This design was run with a modified .lib file in place of the original IHP SG13G2 PDK's. Gate delays, capacitances and power were changed (see the excerpt below), so these are not the results of the original IHP SG13G2. The PDK's .lef, .gds and wire RC files are unchanged.

### config.mk
export PLATFORM = ihp-sg13g2
export DESIGN_NAME = heat_row_painter
export DESIGN_NICKNAME = d
export VERILOG_FILES = /design/src/rtl/heat_row_painter.sv
export SDC_FILE = /design/constraint.sdc
export NUM_CORES = 1
export LEC_CHECK = 0
export ABC_AREA = 1
export BUFFER_PORTS_ARGS = -buffer_cell sg13g2_buf_4
export CAP_MARGIN = 0
export CORE_MARGIN = 20
export CORE_UTILIZATION = 56
export CTS_CLUSTER_DIAMETER = 100
export DETAILED_ROUTE_END_ITERATION = 16
export HOLD_SLACK_MARGIN = 0.02
export LIB_FILES = /design/modified/sg13g2_stdcell_typ_1p20V_25C.lib
export PLACE_DENSITY = 0.76
export SYNTH_ARGS = -nofsm -noshare
export SYNTH_HDL_FRONTEND = slang
export SYNTH_SLANG_ARGS = --single-unit
### constraint.sdc
create_clock -name clk_50 -period 1.14 [get_ports clk_50]
set_input_delay 0.228 -clock clk_50 [delete_from_list [all_inputs] [get_ports clk_50]]
set_output_delay 0.228 -clock clk_50 [all_outputs]
set_load 0.01 [all_outputs]
### src/rtl/heat_row_painter.sv
`timescale 1ns/1ps
// Purpose : collects one heat-map row of RGB332 cells and paints each cell as a SCALE x SCALE block into VGA pixel memory.
// Latency : the first pixel write appears 1 cycle after PAINT is entered, then one write per non-stalled cycle (SCALE*SCALE*GRID_W per row).
// Backpres: vga_busy holds the pending write and freezes the raster counters; comp_allow is withheld until the row is fully painted.
//
// Ports:
//   clk_50, reset          clock, async active-high reset
//   run                    level enable; gates issuing the next row request only
//   pix_data/pix_addr/pix_valid/row_done   colour stream from the producer
//   comp_allow             one-cycle request for the next row
//   vga_addr/vga_data/vga_we, vga_busy     pixel memory write port with stall
//   grid_row, frame_done   current grid row, end-of-frame pulse
// Optional: define HEAT_GRID_LINES_EN to draw the right/bottom pixel of every cell in black (cell outline).
module heat_row_painter #(
    parameter int GRID_W   = 64,
    parameter int GRID_H   = 64,
    parameter int SCALE    = 4,
    parameter int X_OFF    = 192,
    parameter int Y_OFF    = 112,
    parameter int SCREEN_W = 640,
    parameter int ADDR_W   = 19
) (
    input  logic              clk_50,
    input  logic              reset,
    input  logic              run,
    input  logic [7:0]        pix_data,
    input  logic [7:0]        pix_addr,
    input  logic              pix_valid,
    input  logic              row_done,
    output logic              comp_allow,
    output logic [ADDR_W-1:0] vga_addr,
    output logic [7:0]        vga_data,
    output logic              vga_we,
    input  logic              vga_busy,
    output logic [7:0]        grid_row,
    output logic              frame_done
);

    localparam int COL_W = (GRID_W > 1) ? $clog2(GRID_W) : 1;
    localparam int SX_W  = (SCALE > 1) ? $clog2(SCALE) : 1;

    typedef enum logic [2:0] {IDLE, REQ, COLLECT, PAINT, NEXT} state_t;

    state_t            state, state_nxt;
    logic [7:0]        row_buf [GRID_W];
    logic [COL_W-1:0]  col;
    logic [SX_W-1:0]   sx, sy;
    logic              all_issued;   // final pixel of the row has been put on the bus
    logic              issue;        // launch the write for the current counters
    logic              finish;       // last write accepted, leave PAINT
    logic              last_cell;
    logic              in_range;
    logic [ADDR_W-1:0] pix_lin;
    logic [7:0]        colour;

    assign in_range  = ({1'b0, pix_addr} < 9'(GRID_W));
    assign last_cell = (sx == SX_W'(SCALE - 1)) && (sy == SX_W'(SCALE - 1)) &&
                       (col == COL_W'(GRID_W - 1));

    // Full-width linearised screen address of the current raster pixel.
    assign pix_lin = (ADDR_W'(Y_OFF) + ADDR_W'(grid_row) * ADDR_W'(SCALE) + ADDR_W'(sy))
                     * ADDR_W'(SCREEN_W)
                     + ADDR_W'(X_OFF) + ADDR_W'(col) * ADDR_W'(SCALE) + ADDR_W'(sx);

`ifdef HEAT_GRID_LINES_EN
    assign colour = ((sx == SX_W'(SCALE - 1)) || (sy == SX_W'(SCALE - 1))) ? 8'b000_000_00
                                                                            : row_buf[col];
`else
    assign colour = row_buf[col];
`endif

    always_ff @(posedge clk_50 or posedge reset) begin
        if (reset) state <= IDLE;
        else       state <= state_nxt;
    end

    always_comb begin
        state_nxt = state;
        issue     = 1'b0;
        finish    = 1'b0;
        case (state)
            IDLE:    if (run) state_nxt = REQ;
            REQ:     state_nxt = COLLECT;
            COLLECT: if (row_done) state_nxt = PAINT;
            PAINT: begin
                if (!vga_busy) begin
                    if (all_issued) begin
                        finish    = 1'b1;
                        state_nxt = NEXT;
                    end else begin
                        issue = 1'b1;
                    end
                end
            end
            NEXT:    state_nxt = run ? REQ : IDLE;
            default: state_nxt = IDLE;
        endcase
    end

    // Row buffer has no reset; contents are only meaningful once collected.
    always_ff @(posedge clk_50) begin
        if (state == COLLECT && pix_valid && in_range)
            row_buf[pix_addr[COL_W-1:0]] <= pix_data;
    end

    always_ff @(posedge clk_50 or posedge reset) begin
        if (reset) begin
            comp_allow <= 1'b0;
            vga_we     <= 1'b0;
            vga_addr   <= '0;
            vga_data   <= '0;
            grid_row   <= '0;
            frame_done <= 1'b0;
            col        <= '0;
            sx         <= '0;
            sy         <= '0;
            all_issued <= 1'b0;
        end else begin
            comp_allow <= (state == REQ);
            frame_done <= 1'b0;

            if (state == NEXT) begin
                if (grid_row == 8'(GRID_H - 1)) begin
                    grid_row   <= '0;
                    frame_done <= 1'b1;
                end else begin
                    grid_row <= grid_row + 8'd1;
                end
            end

            if (state != PAINT) begin
                col        <= '0;
                sx         <= '0;
                sy         <= '0;
                all_issued <= 1'b0;
            end

            if (issue) begin
                vga_we   <= 1'b1;
                vga_addr <= pix_lin;
                vga_data <= colour;
                if (last_cell) all_issued <= 1'b1;
                // Raster: sx innermost, then col, then sy.
                if (sx == SX_W'(SCALE - 1)) begin
                    sx <= '0;
                    if (col == COL_W'(GRID_W - 1)) begin
                        col <= '0;
                        sy  <= sy + SX_W'(1);
                    end else begin
                        col <= col + COL_W'(1);
                    end
                end else begin
                    sx <= sx + SX_W'(1);
                end
            end else if (finish) begin
                vga_we <= 1'b0;
            end
        end
    end

endmodule

### ihp-sg13g2_excerpts/config.mk
# From ihp-sg13g2/config.mk (excerpt)
# A value set with ?= is a default, which the design's own settings replace.
export DONT_USE_CELLS += \
sg13g2_lgcp_1 \
sg13g2_sighold \
sg13g2_slgcp_1 \
sg13g2_dfrbp_2
export MIN_ROUTING_LAYER    ?= Metal2
export MAX_ROUTING_LAYER    ?= Metal5
### ihp-sg13g2_excerpts/tech.lef
# From ihp-sg13g2/lef/sg13g2_tech.lef (excerpt)
LAYER Metal2
  TYPE ROUTING ;
  DIRECTION VERTICAL ;
  PITCH 0.48 ;
  WIDTH 0.20 ;
END Metal2
LAYER Metal3
  TYPE ROUTING ;
  DIRECTION HORIZONTAL ;
  PITCH 0.42 ;
  WIDTH 0.20 ;
END Metal3
LAYER Metal4
  TYPE ROUTING ;
  DIRECTION VERTICAL ;
  PITCH 0.48 ;
  WIDTH 0.20 ;
END Metal4
LAYER Metal5
  TYPE ROUTING ;
  DIRECTION HORIZONTAL ;
  PITCH 0.42 ;
  WIDTH 0.20 ;
END Metal5
# From ihp-sg13g2/lef/sg13g2_stdcell.lef (excerpt)
SITE CoreSite
  CLASS CORE ;
  SIZE 0.48 BY 3.78 ;
END CoreSite
### ihp-sg13g2_excerpts/setRC.tcl
# From ihp-sg13g2/setRC.tcl (excerpt)
# Resistance in kohm and capacitance in pF, per um of wire. Final timing uses extracted values instead.
set_layer_rc -layer Metal2 -resistance 2.53519E-03 -capacitance 1.69121E-04
set_layer_rc -layer Metal3 -resistance 1.54329E-03 -capacitance 1.82832E-04
set_layer_rc -layer Metal4 -resistance 6.31424E-04 -capacitance 1.66454E-04
set_layer_rc -layer Metal5 -resistance 6.84051E-04 -capacitance 8.57431E-05
set_wire_rc -signal -resistance 2.07259E-03 -capacitance 1.73072E-04
set_wire_rc -clock -resistance 2.48603E-03 -capacitance 1.44812E-04
### ihp-sg13g2_excerpts/modified/cells.lib
/* modified .lib (not the original values) */
/* Excerpt of the modified library that the flow read. It holds, for a selection of cell families,
   the type with the most instances after synthesis of the first run. It also covers part of the
   worst setup path after layout of the first run. Delay tables are given for some arcs of that
   path, cut to the rows and columns near its slews and loads. The other tables are samples, cut to
   their first index points. Everything else is left out. */
/* /design/modified/sg13g2_stdcell_typ_1p20V_25C.lib (modified) */
library (sg13g2_stdcell_typ_1p20V_25C) {
  delay_model : table_lookup;
  capacitive_load_unit (1,pf);
  leakage_power_unit : "1pW";
  time_unit : "1ns";
  voltage_unit : "1V";
  nom_voltage : 1.2;
  power_lut_template (POWER_7x7ds1) {
    variable_1 : input_transition_time;
    variable_2 : total_output_net_capacitance;
  }
  lu_table_template (TIMING_DELAY_7x7ds1) {
    variable_1 : input_net_transition;
    variable_2 : total_output_net_capacitance;
  }
  power_lut_template (passive_POWER_7x1ds1) {
    variable_1 : input_transition_time;
  }
  cell (sg13g2_a21oi_1) {
    area : 9.072;
    cell_leakage_power : 162.557;
    pin (Y) {
      direction : "output";
      function : "!((A1*A2)+B1)";
      timing () {
        related_pin : "A1";
        timing_sense : negative_unate;
        timing_type : combinational;
        cell_rise (TIMING_DELAY_7x7ds1) {
          index_1 ("0.0186, 0.0966");
          index_2 ("0.001, 0.0234");
          values ( \
            "0.0351826, 0.134027", \
            "0.0544859, 0.158371" \
          );
        }
      }
    }
    pin (A1) {
      direction : "input";
      capacitance : 0.00229058;
    }
    pin (A2) {
      direction : "input";
      capacitance : 0.00231761;
    }
    pin (B1) {
      direction : "input";
      capacitance : 0.0021875;
    }
  }
  cell (sg13g2_and2_1) {
    area : 9.072;
    cell_leakage_power : 220.176;
    pin (X) {
      direction : "output";
      function : "(A*B)";
      timing () {
        related_pin : "A";
        timing_sense : positive_unate;
        timing_type : combinational;
        cell_rise (TIMING_DELAY_7x7ds1) {
          index_1 ("0.0186, 0.0966, 0.174");
          index_2 ("0.001, 0.0234, 0.039");
          values ( \
            "0.0590048, 0.120223, 0.159119", \
            "0.0876536, 0.149738, 0.188566", \
            "0.106454, 0.169274, 0.208303" \
          );
        }
      }
    }
    pin (A) {
      direction : "input";
      capacitance : 0.00244086;
    }
    pin (B) {
      direction : "input";
      capacitance : 0.00243468;
    }
  }
  cell (sg13g2_buf_1) {
    area : 7.2576;
    cell_leakage_power : 119.142;
    pin (X) {
      direction : "output";
      function : "A";
    }
    pin (A) {
      direction : "input";
      capacitance : 0.00169754;
    }
  }
  cell (sg13g2_buf_8) {
    area : 23.5872;
    pin (X) {
      direction : "output";
      function : "A";
      timing () {
        related_pin : "A";
        timing_sense : positive_unate;
        timing_type : combinational;
        cell_rise (TIMING_DELAY_7x7ds1) {
          index_1 ("0.0186, 0.0966");
          index_2 ("0.001, 0.1872");
          values ( \
            "0.0469311, 0.108117", \
            "0.0786899, 0.140864" \
          );
        }
      }
    }
    pin (A) {
      direction : "input";
      capacitance : 0.00642433;
    }
  }
  cell (sg13g2_dfrbpq_1) {
    area : 48.9888;
    cell_leakage_power : 377.782;
    pin (Q) {
      direction : "output";
      function : "IQ";
    }
    pin (CLK) {
      direction : "input";
      capacitance : 0.00254811;
      internal_power () {
        rise_power (passive_POWER_7x1ds1) {
          index_1 ("0.0186, 0.0966");
          values ( \
            "0.00740136, 0.00714254" \
          );
        }
      }
    }
    pin (D) {
      direction : "input";
      capacitance : 0.00130605;
    }
    pin (RESET_B) {
      direction : "input";
      capacitance : 0.00467973;
    }
    ff (IQ,IQN) {
      clear : "RESET_B'";
      clocked_on : "CLK";
      next_state : "D";
    }
  }
  cell (sg13g2_dfrbpq_2) {
    area : 50.8032;
    pin (Q) {
      direction : "output";
      function : "IQ";
      timing () {
        related_pin : "CLK";
        timing_sense : non_unate;
        timing_type : rising_edge;
        cell_fall (TIMING_DELAY_7x7ds1) {
          index_1 ("0.0186, 0.0966, 0.174");
          index_2 ("0.001, 0.0468");
          values ( \
            "0.166796, 0.229169", \
            "0.204373, 0.266674", \
            "0.229688, 0.291984" \
          );
        }
      }
    }
    pin (CLK) {
      direction : "input";
      capacitance : 0.00255674;
    }
    pin (D) {
      direction : "input";
      capacitance : 0.00130942;
    }
    pin (RESET_B) {
      direction : "input";
      capacitance : 0.00472026;
    }
    ff (IQ,IQN) {
      clear : "RESET_B'";
      clocked_on : "CLK";
      next_state : "D";
    }
  }
  cell (sg13g2_inv_1) {
    area : 5.4432;
    cell_leakage_power : 79.384;
    pin (Y) {
      direction : "output";
      function : "!(A)";
    }
    pin (A) {
      direction : "input";
      capacitance : 0.00229396;
    }
  }
  cell (sg13g2_inv_4) {
    area : 10.8864;
    pin (Y) {
      direction : "output";
      function : "!(A)";
      timing () {
        related_pin : "A";
        timing_sense : negative_unate;
        timing_type : combinational;
        cell_rise (TIMING_DELAY_7x7ds1) {
          index_1 ("0.0186, 0.0966, 0.174");
          index_2 ("0.001, 0.0936");
          values ( \
            "0.0143706, 0.0725923", \
            "0.0267168, 0.109069", \
            "0.032655, 0.137892" \
          );
        }
      }
    }
    pin (A) {
      direction : "input";
      capacitance : 0.00897688;
    }
  }
  cell (sg13g2_mux2_1) {
    area : 18.144;
    cell_leakage_power : 199.535;
    pin (X) {
      direction : "output";
      function : "(!S*A0)+(S*A1)";
      timing () {
        related_pin : "A0";
        timing_sense : positive_unate;
        timing_type : combinational;
        cell_rise (TIMING_DELAY_7x7ds1) {
          index_1 ("0.0186, 0.0966, 0.174");
          index_2 ("0.001, 0.0234");
          values ( \
            "0.0466575, 0.0883638", \
            "0.0676308, 0.109534", \
            "0.081903, 0.124333" \
          );
        }
      }
    }
    pin (A0) {
      direction : "input";
      capacitance : 0.0025303;
    }
    pin (A1) {
      direction : "input";
      capacitance : 0.002625;
    }
    pin (S) {
      direction : "input";
      capacitance : 0.00459578;
    }
  }
  cell (sg13g2_nand2_1) {
    area : 7.2576;
    cell_leakage_power : 112.119;
    pin (Y) {
      direction : "output";
      function : "!(A*B)";
      internal_power () {
        related_pin : "B";
        rise_power (POWER_7x7ds1) {
          index_1 ("0.0186, 0.0966, 0.174");
          index_2 ("0.001, 0.0234, 0.039");
          values ( \
            "0.00126598, 0.00136173, 0.00134571", \
            "0.00116697, 0.00127338, 0.00127676", \
            "0.00124248, 0.00123336, 0.00125745" \
          );
        }
      }
    }
    pin (A) {
      direction : "input";
      capacitance : 0.00303023;
    }
    pin (B) {
      direction : "input";
      capacitance : 0.00312703;
    }
  }
  cell (sg13g2_nand2_2) {
    area : 10.8864;
    pin (Y) {
      direction : "output";
      function : "!(A*B)";
      timing () {
        related_pin : "A";
        timing_sense : negative_unate;
        timing_type : combinational;
        cell_fall (TIMING_DELAY_7x7ds1) {
          index_1 ("0.0186, 0.0966");
          index_2 ("0.001, 0.0468");
          values ( \
            "0.0191537, 0.088656", \
            "0.0335783, 0.117221" \
          );
        }
      }
    }
    pin (A) {
      direction : "input";
      capacitance : 0.0058712;
    }
    pin (B) {
      direction : "input";
      capacitance : 0.00599879;
    }
  }
  cell (sg13g2_nor2_1) {
    area : 7.2576;
    cell_leakage_power : 127.702;
    pin (Y) {
      direction : "output";
      function : "!(A+B)";
    }
    pin (A) {
      direction : "input";
      capacitance : 0.00301027;
    }
    pin (B) {
      direction : "input";
      capacitance : 0.00288987;
    }
  }
  cell (sg13g2_nor2_2) {
    area : 10.8864;
    pin (Y) {
      direction : "output";
      function : "!(A+B)";
      timing () {
        related_pin : "A";
        timing_sense : negative_unate;
        timing_type : combinational;
        cell_rise (TIMING_DELAY_7x7ds1) {
          index_1 ("0.0186, 0.0966");
          index_2 ("0.001, 0.0234");
          values ( \
            "0.0405764, 0.109389", \
            "0.0646099, 0.141005" \
          );
        }
      }
    }
    pin (A) {
      direction : "input";
      capacitance : 0.00574529;
    }
    pin (B) {
      direction : "input";
      capacitance : 0.00554828;
    }
  }
  cell (sg13g2_nor4_2) {
    area : 21.7728;
    pin (Y) {
      direction : "output";
      function : "!(A+B+C+D)";
      timing () {
        related_pin : "D";
        timing_sense : negative_unate;
        timing_type : combinational;
        cell_rise (TIMING_DELAY_7x7ds1) {
          index_1 ("0.0186, 0.0966, 0.174");
          index_2 ("0.001, 0.0468");
          values ( \
            "0.0641339, 0.350111", \
            "0.0891333, 0.376497", \
            "0.107542, 0.404621" \
          );
        }
      }
    }
    pin (A) {
      direction : "input";
      capacitance : 0.00570129;
    }
    pin (B) {
      direction : "input";
      capacitance : 0.00565999;
    }
    pin (C) {
      direction : "input";
      capacitance : 0.00561534;
    }
    pin (D) {
      direction : "input";
      capacitance : 0.00547863;
    }
  }
  cell (sg13g2_o21ai_1) {
    area : 9.072;
    cell_leakage_power : 169.698;
    pin (Y) {
      direction : "output";
      function : "!((A1+A2)*B1)";
      timing () {
        related_pin : "A2";
        timing_sense : negative_unate;
        timing_type : combinational;
        cell_rise (TIMING_DELAY_7x7ds1) {
          index_1 ("0.0186, 0.0966, 0.174");
          index_2 ("0.001, 0.0234");
          values ( \
            "0.0555596, 0.205546", \
            "0.0835025, 0.239392", \
            "0.103115, 0.272455" \
          );
        }
      }
      internal_power () {
        related_pin : "B1";
        rise_power (POWER_7x7ds1) {
          index_1 ("0.0186, 0.0966, 0.174");
          index_2 ("0.001, 0.0234, 0.039");
          values ( \
            "0.00086307, 0.0011248, 0.00112091", \
            "0.00078491, 0.00100451, 0.00102437", \
            "0.000860475, 0.00093079, 0.00100028" \
          );
        }
      }
    }
    pin (A1) {
      direction : "input";
      capacitance : 0.00276467;
    }
    pin (A2) {
      direction : "input";
      capacitance : 0.00273929;
    }
    pin (B1) {
      direction : "input";
      capacitance : 0.0026319;
    }
  }
  cell (sg13g2_or2_1) {
    area : 9.072;
    cell_leakage_power : 141.321;
    pin (X) {
      direction : "output";
      function : "(A+B)";
      timing () {
        related_pin : "A";
        timing_sense : positive_unate;
        timing_type : combinational;
        cell_rise (TIMING_DELAY_7x7ds1) {
          index_1 ("0.0186, 0.0966");
          index_2 ("0.001, 0.0234");
          values ( \
            "0.0349474, 0.0758514", \
            "0.0579888, 0.0992174" \
          );
        }
      }
    }
    pin (A) {
      direction : "input";
      capacitance : 0.00190094;
    }
    pin (B) {
      direction : "input";
      capacitance : 0.00176878;
    }
  }
  cell (sg13g2_tiehi) {
    area : 7.2576;
    cell_leakage_power : 54.5821;
    pin (L_HI) {
      direction : "output";
      function : "1";
    }
  }
  cell (sg13g2_xnor2_1) {
    area : 14.5152;
    cell_leakage_power : 146.075;
    pin (Y) {
      direction : "output";
      function : "!(A^B)";
      timing () {
        related_pin : "A";
        timing_sense : non_unate;
        timing_type : combinational;
        cell_rise (TIMING_DELAY_7x7ds1) {
          index_1 ("0.0186, 0.0966");
          index_2 ("0.001, 0.0234");
          values ( \
            "0.0451488, 0.154724", \
            "0.0680084, 0.181424" \
          );
        }
      }
    }
    pin (A) {
      direction : "input";
      capacitance : 0.0062964;
    }
    pin (B) {
      direction : "input";
      capacitance : 0.00569891;
    }
  }
}
Results with the modified .lib:
[Word level (Yosys, flattened, before mapping)]
Memory sizes are Yosys's and may differ from the RTL's. A register that Yosys moved wholly into a read port is not among the register bits.
Index checks and enable logic that the tools add are counted.
Operators by class
  reductions and logical operators: 8
  multiplexer cells: 33
  magnitude comparators: 1
  equal/unequal tests: 13
  add/sub/neg operators: 9
  $mul: 1
Operator list (count)
  $mux W6: 4
  $add A19 B2 Y19: 1
  $add A19 B8 Y19: 1
  $add A19 B8 Y19 const B: 1
  $mux W1: 16
  $pmux W3 S5: 1
  $mux W2: 7
  $add A11 B2 Y12: 1
  $mul A12 B3 Y12 const B: 1
  $mux W3: 4
  $add A7 B10 Y11 const A: 1
  $add A8 B1 Y8 const B: 1
  $eq A8 B6 Y1 const B: 1
  $lt A8 B7 Y1 const B: 1
  $mux W8: 1
  $ne A2 B2 Y1 const B: 4
  $add A6 B1 Y6 const B: 1
  $eq A3 B2 Y1 const B: 2
  $eq A6 B6 Y1 const B: 1
  $add A2 B1 Y2 const B: 2
  $eq A2 B2 Y1 const B: 2
  $logic_and A1 B1 Y1: 4
  $reduce_and A4 Y1: 1
  $reduce_bool A2 Y1: 2
  4 further kinds: 4
Storage, ports and cells
  memories: 1
  bits in registers: 44
  output and inout port bits: 38
  input bits: 22
  word-level logic and storage cells: 76
  RAM bits: 512
Memory list
  row_buf: words 64, width 8, read ports 1, clocked after Yosys merged registers in 1, wr ports 1, line 45  | logic [7:0] row_buf [GRID_W];

[Depth between registers and ports, before layout]
Gate-level depths: netlist of the first run.
  word-level depth: 6
  depth in mapped cells: 24
  depth with buffers taken out: 23

[Worst setup path before layout of the first run]
Ideal clock, no wire load.
  path kind: register to register
  from: register col[5]
  to: register vga_addr[18]
  stages on the path, launching flop included: 20
  library setup time: 114 ps
  buffers on the path: 2
  data arrival time: 1155 ps
  period minus slack after synthesis: 1269 ps
  slack: -129 ps
  path through: dfrbpq_1 -> buf_16 -> inv_16 -> nand2_2 -> xnor2_1 -> nand2_2 -> nand2_2 -> and2_2 -> buf_8 -> nand3_1 -> nor2_2 -> nand2_2 -> nand2b_2 -> a21oi_2 -> nand2_2 -> inv_2 -> nand2_2 -> nand2_2 -> nand3_1 -> nand2_1
On the way
  cells in the longest elaborated chain, start to end: 2
Ends and longest elaborated chain
  start, declared: line 46  | logic [COL_W-1:0] col;
  start signal, assigned: line 150  | col <= col + COL_W'(1);
  $add A19 B8 Y19: line 63  | + ADDR_W'(X_OFF) + ADDR_W'(col) * ADDR_W'(SCALE) + ADDR_W'(sx);
  $add A19 B2 Y19: line 63
  end signal, assigned: line 140  | vga_addr <= pix_lin;
  end, declared: line 31  | output logic [ADDR_W-1:0] vga_addr,
No other way between the ends.
A chain may end at the register's enable or synchronous reset.

[Worst setup path in the final report of the first run]
  from: register state[2]
  to: memory row_buf[10][1]
On the way
  cells in the longest elaborated chain, start to end: 5
Ends and longest elaborated chain
  start, declared: line 44  | state_t state, state_nxt;
  start signal, assigned: line 74  | else state <= state_nxt;
  $eq A3 B2 Y1: line 102  | if (state == COLLECT && pix_valid && in_range)
  $logic_and A1 B1 Y1 (2 in series): line 102
  $mux W1: line 102
  $mux W1 (not written as such): line 103  | row_buf[pix_addr[COL_W-1:0]] <= pix_data;
  end, declared: line 45
No other way between the ends.

[The excerpt's cells in the synthesized netlist of the first run]
Instances and area
  nand2_1: count 910, total area 6604.4 sq um
  o21ai_1: count 567, total area 5143.8 sq um
  dfrbpq_1: count 564, total area 27629.7 sq um
  buf_1: count 147, total area 1066.9 sq um
  inv_1: count 98, total area 533.4 sq um
  a21oi_1: count 67, total area 607.8 sq um
  nor2_1: count 24, total area 174.2 sq um
  nand2_2: count 17, total area 185.1 sq um
  xnor2_1: count 16, total area 232.2 sq um
  nor2_2: count 5, total area 54.4 sq um
  buf_8: count 4, total area 94.3 sq um
  and2_1: count 4, total area 36.3 sq um
  mux2_1: count 1, total area 18.1 sq um
  inv_4: count 1, total area 10.9 sq um
  or2_1: count 1, total area 9.1 sq um
  tiehi: count 1, total area 7.3 sq um
  other types (22): count 776, total area 7985.1 sq um
  total: count 3203, total area 50393.0 sq um

[Cell delays on the worst setup path of the routed design of the first run]
Loads are pin plus wire capacitance. Wire resistance can move a delay away from a plain table lookup.
Start of the path
  path kind: register to register
  launch clock arrival: 0.2467 ns
Arcs
  dfrbpq_2: arc CLK to Q, edges rise to fall, input wire delay 0.0000 ns, input transition 0.0185 ns, load capacitance 0.0086 pF, cell delay 0.1771 ns, arrival at the output 0.4237 ns
  nor2_2: arc A to Y, edges fall to rise, input wire delay 0.0001 ns, input transition 0.0273 ns, load capacitance 0.0080 pF, cell delay 0.0650 ns, arrival at the output 0.4888 ns
  buf_2: arc A to X, edges rise to rise, input wire delay 0.0001 ns, input transition 0.0521 ns, load capacitance 0.0094 pF, cell delay 0.0715 ns, arrival at the output 0.5603 ns
  nand2_2: arc A to Y, edges rise to fall, input wire delay 0.0001 ns, input transition 0.0265 ns, load capacitance 0.0138 pF, cell delay 0.0404 ns, arrival at the output 0.6009 ns
  nor4_2: arc D to Y, edges fall to rise, input wire delay 0.0003 ns, input transition 0.0369 ns, load capacitance 0.0166 pF, cell delay 0.1676 ns, arrival at the output 0.7688 ns
  buf_2: arc A to X, edges rise to rise, input wire delay 0.0005 ns, input transition 0.1980 ns, load capacitance 0.0193 pF, cell delay 0.1279 ns, arrival at the output 0.8972 ns
  nand2_2: arc A to Y, edges rise to fall, input wire delay 0.0004 ns, input transition 0.0460 ns, load capacitance 0.0165 pF, cell delay 0.0492 ns, arrival at the output 0.9468 ns
  inv_4: arc A to Y, edges fall to rise, input wire delay 0.0004 ns, input transition 0.0433 ns, load capacitance 0.0449 pF, cell delay 0.0489 ns, arrival at the output 0.9961 ns
  buf_1: arc A to X, edges rise to rise, input wire delay 0.0005 ns, input transition 0.0480 ns, load capacitance 0.0103 pF, cell delay 0.0752 ns, arrival at the output 1.0718 ns
  nand2_2: arc A to Y, edges rise to fall, input wire delay 0.0002 ns, input transition 0.0428 ns, load capacitance 0.0227 pF, cell delay 0.0584 ns, arrival at the output 1.1304 ns
  inv_8: arc A to Y, edges fall to rise, input wire delay 0.0004 ns, input transition 0.0692 ns, load capacitance 0.0666 pF, cell delay 0.0467 ns, arrival at the output 1.1774 ns
  buf_8: arc A to X, edges rise to rise, input wire delay 0.0025 ns, input transition 0.0421 ns, load capacitance 0.0081 pF, cell delay 0.0588 ns, arrival at the output 1.2387 ns
  nand2_2: arc A to Y, edges rise to fall, input wire delay 0.0001 ns, input transition 0.0158 ns, load capacitance 0.0326 pF, cell delay 0.0658 ns, arrival at the output 1.3046 ns
  buf_8: arc A to X, edges fall to fall, input wire delay 0.0007 ns, input transition 0.0735 ns, load capacitance 0.0249 pF, cell delay 0.0819 ns, arrival at the output 1.3873 ns
  o21ai_1: arc A2 to Y, edges fall to rise, input wire delay 0.0007 ns, input transition 0.0220 ns, load capacitance 0.0098 pF, cell delay 0.1155 ns, arrival at the output 1.5035 ns
End of the path
  data arrival time: 1.5037 ns
  required time: 1.2431 ns
  slack: -0.2606 ns

Results with the modified .lib:
==> impl_metrics.tcl, run 1 <==
set metrics [dict create \
    status "finished, violations left" \
    violations_in_the_final_reports "max-fanout violations, negative setup slack" \
    p_int_uw 28600 \
    kind_of_capture_point_of_the_worst_setup_path "register" \
    final_common_cell "sg13g2_nand2_1" \
    final_antenna_net_count 0 \
    required_ns 1.24 \
    antenna_cells_inserted 0 \
    drtPass1Iterations 5 \
    drt-initial-drc-count 2214 \
    postSynthCellCount 3203 \
    p_sw_share_pct 27.3 \
    yosysUniqueCellTypes 38 \
    syn_to_final_growth_pct 33.6 \
    global_route.usage.total_pct 13.3 \
    main_flop_type_after_synthesis "sg13g2_dfrbpq_1" \
    postLayoutSetupSlackWorst_ns -0.261 \
    holdCritPathClass "primary input to register" \
    core_outline_area_sq_um 88300 \
    worst_slew_margin_rel_pct 88.3 \
    startpoint_type "register" \
    final.hold.worst_slack_ns 0.181 \
    finalPower_uw 39400 \
    dieArea_sq_um 116000 \
    worstSetupPathType "register to register" \
    dpl.hpwl_um 87600 \
    layout-drive-gt1-share_pct 18.3 \
    yosys_warnings 1 \
    seq_power_share_pct 50.1 \
    fanout_violations 1 \
    nWellTaps 0 \
    rows 78 \
    max_freq_ghz 0.714 \
    layout.cells.most_common_list "801 x sg13g2_nand2_1, 567 x sg13g2_o21ai_1, 554 x sg13g2_dfrbpq_1, 512 x sg13g2_tiehi, 324 x sg13g2_buf_1" \
    grt_start_max_net_pins 17 \
    numPortBuffers 59 \
    number_of_antenna_violations_at_the_first_check_in_global_routing 0 \
    final-setup-viol-count 538 \
    fin_crit_ns 1.40 \
    ys_seq_elements 564 \
    route.detailed.drc 0 \
    final_nets 4326 \
    synth_seq_area_share_pct 54.8 \
    tritoncts "built" \
    cts.sink_count 564 \
    routed_wl_um 127000 \
    arrival_time_worst_endpoint_ns 1.50 \
    critPathMaxFanout 8 \
    power_density_nw_per_um2 585 \
    netSwitchingPower_uw 10800 \
    die_width_um 340 \
    postSynthAreaPerCell_sq_um 15.7 \
    timing.clock.skew_ns 0.00900 \
    power.clock.fraction_pct 31.7 \
    max_cap_violations 0 \
    rsz0062_at_grt "yes" \
    final.period_utilization_pct 123 \
    postPlaceCellArea_sq_um 57000 \
    wire_length_per_cell_um 29.5 \
    comb_power_share_pct 18.2 \
    cts_h_tree_depth 4 \
    io_pins 60 \
    cell_area_after_layout_sq_um 67300 \
    grt_remaining_overflow 0 \
    initial_cell_density_of_the_core_pct 57.1 \
    wire_length_of_the_first_global_routing_pass_um 182000 \
    timing_max_transition_violations_final 0 \
    clk_latency_ns 0.25 \
    cts_buf_count 88 \
    number_of_global_route_vias_before_repair 25410 \
    report.final.hold_viol_count 0 \
    cts_root_buffer "sg13g2_buf_16" \
    drt-vias-per-instance 6.23 \
    floorplan.die.height_um 340 \
    post_synth_instance_area_sq_um 50400 \
    hold_buffers 0 \
    clkTransAtPathRegs_ns 0.02 \
    setup-tns-final_ns -69.66 \
    routabilityCongestion 0.500 \
    max-vdd-ir-drop_uv 33600 \
    least_margin_pin_slew_ns 0.294 \
    dr_total_vias 26882 \
    num-fill-cells 3349 \
    clock_tree.buffer_depth 3 \
    cellLeakagePower_uw 1.92 \
]
power by group through the flow:
stage               sequential [uW]  combinational (uW)  clock, uW
detailed placement            19800                5810          0
global route                  19800                7950      13200
floorplan                     19700                3440          0
CTS                           19700                6330      12500
global placement              19800                5620          0
finish                        19700                7190      12500
worst paths after layout:
path / from / endpoint / slack, ns / depth (start not counted)
worst min-delay path: vga_busy / vga_we$_DFFE_PP0P_ / 0.18 / 3
worst max register to register: state[2]$_DFFE_PP0P_ / row_buf[10][1]$_DFFE_PP_ / -0.26 / 14
max in group asynchronous: reset / sx[0]$_DFFE_PP0P_ / 0.58 / 4
worst max-delay path: state[2]$_DFFE_PP0P_ / row_buf[10][1]$_DFFE_PP_ / -0.26 / 14
min in group asynchronous: reset / col[0]$_DFF_PP0_ / 0.26 / 2
worst min register to register: vga_addr[7]$_DFFE_PP0P_ / vga_addr[7]$_DFFE_PP0P_ / 0.26 / 2
flip-flops by register name, summed over array words and instances (netlist names):
register	cells
col	6
grid_row	8
sx	2
state	3
comp_allow	1
vga_data	8
row_buf	512
all_issued	1
frame_done	1
sy	2
vga_we	1
vga_addr	19
what timing repair did:
| item | CTS | global route |
|---|---|---|
| resized for setup | 406 | 328 |
| setup buffers | 45 | 67 |
| pin swaps | 55 | 95 |
| endpoints found under the setup margin | 529 | 539 |
logic make-up after synthesis:
logic type,Yosys count,synth area share (%)
and+or+nand+nor,1528,24.6
AOI/OAI and AO/OA,660,12.1
DFF,564,54.8
buffers and inverters,428,7.76
xor gates and xnor gates,21,0.605
muxes,1,0.0360
other,1,0.0144
worst max-delay path, stage by stage (launching register included):
cell             delay [ns]
sg13g2_dfrbpq_2        0.18
sg13g2_nor2_2          0.07
sg13g2_buf_2           0.07
sg13g2_nand2_2         0.04
sg13g2_nor4_2          0.17
sg13g2_buf_2           0.13
sg13g2_nand2_2         0.05
sg13g2_inv_4           0.05
sg13g2_buf_1           0.08
sg13g2_nand2_2         0.06
sg13g2_inv_8           0.05
sg13g2_buf_8           0.06
sg13g2_nand2_2         0.07
sg13g2_buf_8           0.08
sg13g2_o21ai_1         0.12
area by class of cell:
cell class	count	area (sq um)	area share (%)
clock buffer	97	4400	6.54
clock inverter	1	10.9	0.0162
inverter	116	855	1.27
multi-input combinational	2210	19400	28.8
sequential	564	27600	41.1
tie	512	3720	5.52
timing repair buffer	812	11300	16.8
per-layer routing:
layer	up-vias	GRT usage (%)	routed length, um
Metal3	1550	20.7	52700
Metal2	12559	32.8	62900
Metal5	-	0.0264	349
Metal4	45	0.979	11100
Metal1	12728	-	-
synthesized netlist by cell type, types with 5 or more instances:
cell type / count / area share (%)
sg13g2_a221oi_1: 13 / 0.37
sg13g2_nand3_1: 225 / 4.1
sg13g2_nor2_2: 5 / 0.11
sg13g2_xor2_1: 5 / 0.14
sg13g2_nand2_1: 910 / 13
sg13g2_nand4_1: 104 / 2.2
sg13g2_dfrbpq_1: 564 / 55
sg13g2_nor2_1: 24 / 0.35
sg13g2_buf_2: 62 / 1.1
sg13g2_o21ai_1: 567 / 10
sg13g2_nand2b_1: 226 / 4.1
sg13g2_a21oi_1: 67 / 1.2
sg13g2_buf_1: 147 / 2.1
sg13g2_inv_1: 98 / 1.1
sg13g2_xnor2_1: 16 / 0.46
sg13g2_inv_2: 14 / 0.20
sg13g2_nand2_2: 17 / 0.37
sg13g2_buf_4: 98 / 2.8
sg13g2_a21o_1: 6 / 0.15
through the flow:
step | utilization [%] | instances | setup slack [ns]
floorplan | - | 3714 | -0.123
global placement | 64.6 | 4121 | -0.323
detailed placement | 64.6 | 4121 | -0.340
CTS | 73.2 | 4261 | -0.135
global route | 76.2 | 4312 | -0.320
finish | 76.2 | 4312 | -0.261
Power figures use the tool's default switching activity.
==> run 2, diff against run 1 <==
CORE_MARGIN = default   (was 20)
Results with the modified .lib:
==> run 2 against run 1 <==
Effect of this change:
- the run still ends with max-fanout violations, negative setup slack unresolved
- via count fell by 0.94%
- worst setup slack improved by 0.016 ns
- clock skew rose by 0.0019 ns
- sequential power barely moved
- register-to-register slack improved by 0.02 ns
- largest cell class unchanged
- routed wire length fell by 1.3%
- sequential share of layout area rose by 0.51 points
- die area fell by 2.9%
- power fell by 0.31%
==> impl_metrics.tcl, run 2 (synthesis results as in run 1) <==
set metrics [dict create \
    status "finished, violations left" \
    kind_of_capture_point_of_the_worst_setup_path "register" \
    postLayoutSetupSlackWorst_ns -0.245 \
    die_width_um 335 \
    final_cell_count_no_fill 4286 \
    final_common_cell "sg13g2_nand2_1" \
    critPathMaxFanout 8 \
    holdCritPathClass "primary input to register" \
    dr_total_vias 26628 \
    dpl.hpwl_um 89100 \
    core_outline_area_sq_um 88300 \
    global_route.usage.total_pct 13.6 \
    post-place-ws_ns -0.399 \
    routed_wl_um 125000 \
    clock_tree.buffer_depth 3 \
    final-setup-viol-count 542 \
    cellLeakagePower_uw 1.92 \
    max_freq_ghz 0.722 \
    route.detailed.drc 0 \
    clk_latency_ns 0.26 \
    rows 78 \
    grt_remaining_overflow 0 \
    violations_in_the_final_reports "max-fanout violations, negative setup slack" \
    cts_root_buffer "sg13g2_buf_16" \
    worst_slew_margin_rel_pct 88.3 \
    startpoint_type "register" \
    fin_crit_ns 1.38 \
    fanout_violations 1 \
    drtPass1Iterations 5 \
    num-fill-cells 3533 \
    final_antenna_net_count 0 \
    dieArea_sq_um 112000 \
    nWellTaps 0 \
    cts_h_tree_depth 4 \
    tritoncts "built" \
    timing.clock.skew_ns 0.0109 \
    final_nets 4300 \
    antenna_cells_inserted 0 \
    grt_start_max_net_pins 17 \
    layout.cells.most_common_list "822 x sg13g2_nand2_1, 567 x sg13g2_o21ai_1, 556 x sg13g2_dfrbpq_1, 512 x sg13g2_tiehi, 314 x sg13g2_buf_1" \
    drt-vias-per-instance 6.21 \
    least_margin_pin_slew_ns 0.295 \
    drt-initial-drc-count 2285 \
    cts.sink_count 564 \
    clkTransAtPathRegs_ns 0.02 \
    number_of_antenna_violations_at_the_first_check_in_global_routing 0 \
    final.period_utilization_pct 121 \
    max-vdd-ir-drop_uv 20400 \
    hold_buffers 0 \
    syn_to_final_growth_pct 31.9 \
    layout-drive-gt1-share_pct 17.3 \
    power_density_nw_per_um2 591 \
    wire_length_of_the_first_global_routing_pass_um 179000 \
    rsz0062_at_grt "yes" \
    report.final.hold_viol_count 0 \
    largest_register_ffs 512 \
    arrival_time_worst_endpoint_ns 1.51 \
    final.hold.worst_slack_ns 0.172 \
    cts_buf_count 88 \
    finalPower_uw 39300 \
    timing_max_transition_violations_final 0 \
    max_cap_violations 0 \
    routabilityCongestion 0.520 \
    dp.cells 4107 \
    floorplan.die.height_um 335 \
    wire_length_per_cell_um 29.3 \
    required_ns 1.26 \
    worstSetupPathType "register to register" \
    io_pins 60 \
    number_of_global_route_vias_before_repair 24695 \
    numPortBuffers 59 \
    initial_cell_density_of_the_core_pct 57.1 \
]
## run 2: cell types whose count changed in the layout (fill, tap and decap cells not counted), moves of 3 or more
cell,delta
sg13g2_a21oi_1,+3
sg13g2_a21oi_2,-3
sg13g2_buf_1,-10
sg13g2_buf_16,-12
sg13g2_buf_2,-9
sg13g2_buf_4,+14
sg13g2_buf_8,-9
sg13g2_nand2_1,+21
sg13g2_nand2_2,-21
## run 2: layout make-up
| cell class | count | area [sq um] | area share, % |
|---|---|---|---|
| sequential | 564 | 27600 | 41.6 |
| multi-input combinational | 2210 | 19300 | 29.0 |
| timing repair buffer | 786 | 10600 | 16.0 |
| clock buffer | 97 | 4400 | 6.62 |
| tie | 512 | 3720 | 5.59 |
| inverter | 116 | 836 | 1.26 |
| clock inverter | 1 | 10.9 | 0.0164 |
## run 2: worst paths after layout
| kind | from | end | slack, ns | cells after the start |
|---|---|---|---|---|
| setup / recovery | state[2]$_DFFE_PP0P_ | row_buf[36][3]$_DFFE_PP_ | -0.24 | 14 |
| hold / removal | run | state[1]$_DFFE_PP0P_ | 0.17 | 3 |
| setup reg to reg | state[2]$_DFFE_PP0P_ | row_buf[36][3]$_DFFE_PP_ | -0.24 | 14 |
| hold reg to reg | row_buf[13][1]$_DFFE_PP_ | row_buf[13][1]$_DFFE_PP_ | 0.26 | 2 |
| max in group asynchronous | reset | all_issued$_DFF_PP0_ | 0.54 | 4 |
| min in group asynchronous | reset | vga_addr[16]$_DFFE_PP0P_ | 0.36 | 3 |
## run 2: where the power goes
part | switching [uW] | internal, uW | total (uW)
logic | 4620 | 2350 | 6980
clock network | 5500 | 7050 | 12600
registers | 575 | 19200 | 19800
## run 2: repair_timing
action,CTS,global route
pin swaps,24,101
setup buffers,36,63
setup endpoints to repair,541,552
gates resized for setup,251,435
## run 2: critical path, stage by stage (launching register included)
cell and delay (ns):
sg13g2_dfrbpq_2 0.19, sg13g2_nor2_2 0.08, sg13g2_nand2_2 0.05, sg13g2_nor4_2 0.19, sg13g2_buf_2 0.14, sg13g2_buf_2 0.08
sg13g2_nand2b_1 0.06, sg13g2_inv_4 0.04, sg13g2_nand2_2 0.06, sg13g2_inv_8 0.04, sg13g2_buf_8 0.06, sg13g2_nand2_2 0.04
sg13g2_buf_8 0.07, sg13g2_buf_2 0.06, sg13g2_o21ai_1 0.08
## run 2: routing by layer
layer,routed length [um],track usage (%),part of all wire [%],vias to the layer above
Metal1,-,-,-,12664
Metal4,12100,0.897,9.6,30
Metal5,237,0,0.19,-
Metal3,51400,20.9,41,1590
Metal2,61700,34.0,49,12344
## run 2: per-stage QoR
stage                     cell area [sq um]  setup TNS, ns  utilization, %
after floorplan                       54100         -0.306               -
after CTS                             63100         -59.16            71.4
after global placement                56900        -129.74            64.5
after detailed placement              56900        -158.17            64.5
after global routing                  66500        -116.66            75.3
final                                 66500         -80.01            75.3
==> run 3, diff against run 2 <==
CORE_UTILIZATION = 50   (was 56)
PLACE_DENSITY = 0.66   (was 0.76)
clock period = 1.35 ns   (was 1.14 ns; I/O delays follow)
Results with the modified .lib:
==> run 3 against run 2 <==
Effect of this change:
- the run ends with max-fanout violations unresolved
- die area is 11% higher
- critical path type unchanged
- fmax is 4.0% higher
- register-to-register slack better by 0.26 ns
- first-iteration DRC count is 39% lower
- sequential share of layout area is 3.8 points higher
==> impl_metrics.tcl, run 3 (synthesis results as in run 1) <==
set metrics [dict create \
    final_cell_count_no_fill 4080 \
    number_of_global_route_vias_before_repair 23734 \
    highest_layer "Metal5" \
    critPathMaxFanout 8 \
    num-fill-cells 5251 \
    cts.sink_count 564 \
    grt_start_max_net_pins 17 \
    clock_tree.buffer_depth 3 \
    holdCritPathClass "primary input to register" \
    r2r_start "col[0]$_DFF_PP0_" \
    cellLeakagePower_uw 2.66 \
    route.detailed.drc 0 \
    fanout_violations 1 \
    worst_slew_margin_rel_pct 87.7 \
    final-setup-viol-count 0 \
    layout.cells.most_common_list "882 x sg13g2_nand2_1, 567 x sg13g2_o21ai_1, 559 x sg13g2_dfrbpq_1, 512 x sg13g2_tiehi, 321 x sg13g2_buf_1" \
    timing_max_transition_violations_final 0 \
    tritoncts "built" \
    dpl.hpwl_um 86400 \
    cts_h_tree_depth 4 \
    max_freq_ghz 0.751 \
    routabilityCongestion 0.476 \
    wire_length_per_cell_um 27.5 \
    arrival_time_worst_endpoint_ns 1.48 \
    final_common_cell "sg13g2_nand2_1" \
    worst_path_max_delay_cell "sg13g2_dfrbpq_1" \
    critical_path.max_stage_delay_ns 0.19 \
    initial_cell_density_of_the_core_pct 50.7 \
    finish.utilization_pct 61.3 \
    max_cap_violations 0 \
    dr_total_vias 23860 \
    number_of_antenna_violations_at_the_first_check_in_global_routing 0 \
    final_nets 4094 \
    die_width_um 352 \
    core_outline_area_sq_um 99400 \
    violations_in_the_final_reports "max-fanout violations" \
    wire_length_of_the_first_global_routing_pass_um 168000 \
    least_margin_pin_slew_ns 0.309 \
    crit_path_start "col[0]$_DFF_PP0_" \
    status "finished, violations left" \
    largest_register_ffs 512 \
    dp.cells 3971 \
    max-vdd-ir-drop_uv 22200 \
    p_int_uw 23500 \
    routedLengthmetal2_um 55900 \
    io_pins 60 \
    hold_buffers 0 \
    crit_path_cell_trace "buf_4 > nand2_2 > inv_2 > buf_2 > buf_4 > buf_1 > a221oi_1 > nand2_1 > nand3_1 > nand3_1 > nand3_1 > a21oi_1 > a21o_1" \
    cts_buf_count 88 \
    power_density_nw_per_um2 527 \
    worstSetupPathType "register to register" \
    clk_latency_ns 0.26 \
    layout-drive-gt1-share_pct 10.9 \
    netSwitchingPower_uw 8570 \
    global_route.usage.total_pct 11.7 \
    syn_to_final_growth_pct 20.9 \
    timing.clock.skew_ns 0.0176 \
    worst_path_most_repeated_cell "sg13g2_nand3_1" \
    dr_wl_metal4_um 3420 \
    final.period_utilization_pct 98.6 \
    antenna_cells_inserted 0 \
    rows 83 \
    final_antenna_net_count 0 \
    seq_power_share_pct 51.8 \
    kind_of_capture_point_of_the_worst_setup_path "register" \
    grt_remaining_overflow 0 \
    finalPower_uw 32100 \
    nWellTaps 0 \
    drt-initial-drc-count 1388 \
    power.clock.fraction_pct 32.9 \
    holdCritStartpoint "vga_busy" \
    drtPass1Iterations 5 \
    floorplan.die.height_um 352 \
    clkTransAtPathRegs_ns 0.02 \
    metal3_wirelength_um 53000 \
    setup-tns-final_ns 0 \
    startpoint_type "register" \
    drt-vias-per-instance 5.85 \
    numPortBuffers 59 \
    fin_crit_ns 1.33 \
    required_ns 1.50 \
    p_sw_share_pct 26.7 \
    routed_wl_um 112000 \
    dieArea_sq_um 124000 \
    comb_power_share_pct 15.3 \
    cts_root_buffer "sg13g2_buf_16" \
    report.final.hold_viol_count 0 \
]
-- run 3: cell types whose count changed in the layout (fill, tap and decap cells not counted), moves of 5 or more --
cell / delta
sg13g2_nor2_2: -5
sg13g2_nand2_1: +60
sg13g2_buf_16: -14
sg13g2_buf_8: -194
sg13g2_inv_1: +6
sg13g2_a21oi_1: +9
sg13g2_inv_8: -5
sg13g2_nand2_2: -60
sg13g2_buf_1: +7
sg13g2_a21oi_2: -9
sg13g2_nor2_1: +5
-- run 3: final cells by class --
cell class	instances	area [sq um]	area share (%)
repair buffers	580	5400	8.87
inverters	116	771	1.27
clock buffers	97	4400	7.22
tie cells	512	3720	6.10
multi-input cells	2210	19000	31.2
clock inverters	1	10.9	0.0179
flip-flops and latches	564	27600	45.4
-- run 3: path summary, 6_finish.rpt --
kind                            slack, ns                  endpoint  cells after the start
worst max register to register       0.02   vga_data[5]$_DFFE_PP0P_                     13
max in group asynchronous            0.73          col[0]$_DFF_PP0_                      4
min in group asynchronous            0.29   grid_row[5]$_DFFE_PP0P_                      2
worst max-delay path                 0.02   vga_data[5]$_DFFE_PP0P_                     13
worst min register to register       0.26  row_buf[45][6]$_DFFE_PP_                      2
worst min-delay path                 0.20        vga_we$_DFFE_PP0P_                      3
-- run 3: power groups by stage --
stage          Combinational (uW)  Sequential (uW)  Clock (uW)
5_1_grt                      5580            16700       11200
3_5_place_dp                 4720            16700           0
3_3_place_gp                 4630            16700           0
6_report                     4900            16600       10600
2_1_floorplan                2900            16600           0
4_1_cts                      4790            16600       10600
-- run 3: worst max-delay path, delay by kind of cell (launching register included) --
kind	cells	cell delay (ns)
and+or+nand+nor	5	0.40
AOI/OAI and AO/OA	3	0.18
DFF	1	0.19
buffers and inverters	5	0.46
-- run 3: what timing repair did --
item                                    in CTS  in global routing
setup buffers                                0                 11
pin swaps                                    6                 26
resized for setup                           43                132
endpoints found under the setup margin     511                522
-- run 3: layer usage --
metal,vias to the layer above,GRT usage [%]
Metal1,12225,-
Metal2,11062,27.0
Metal3,571,20.2
Metal4,2,0.116
Metal5,-,0
-- run 3: per-stage QoR --
step	hold WS (ns)	setup slack [ns]	instance area (sq um)
4_1_cts	0.165	-0.00359	60300
3_3_place_gp	0.254	-0.205	55700
6_report	0.202	0.0183	60900
5_1_grt	0.112	-0.0247	60900
3_5_place_dp	0.259	-0.210	55700
2_1_floorplan	0.247	0.0811	54100
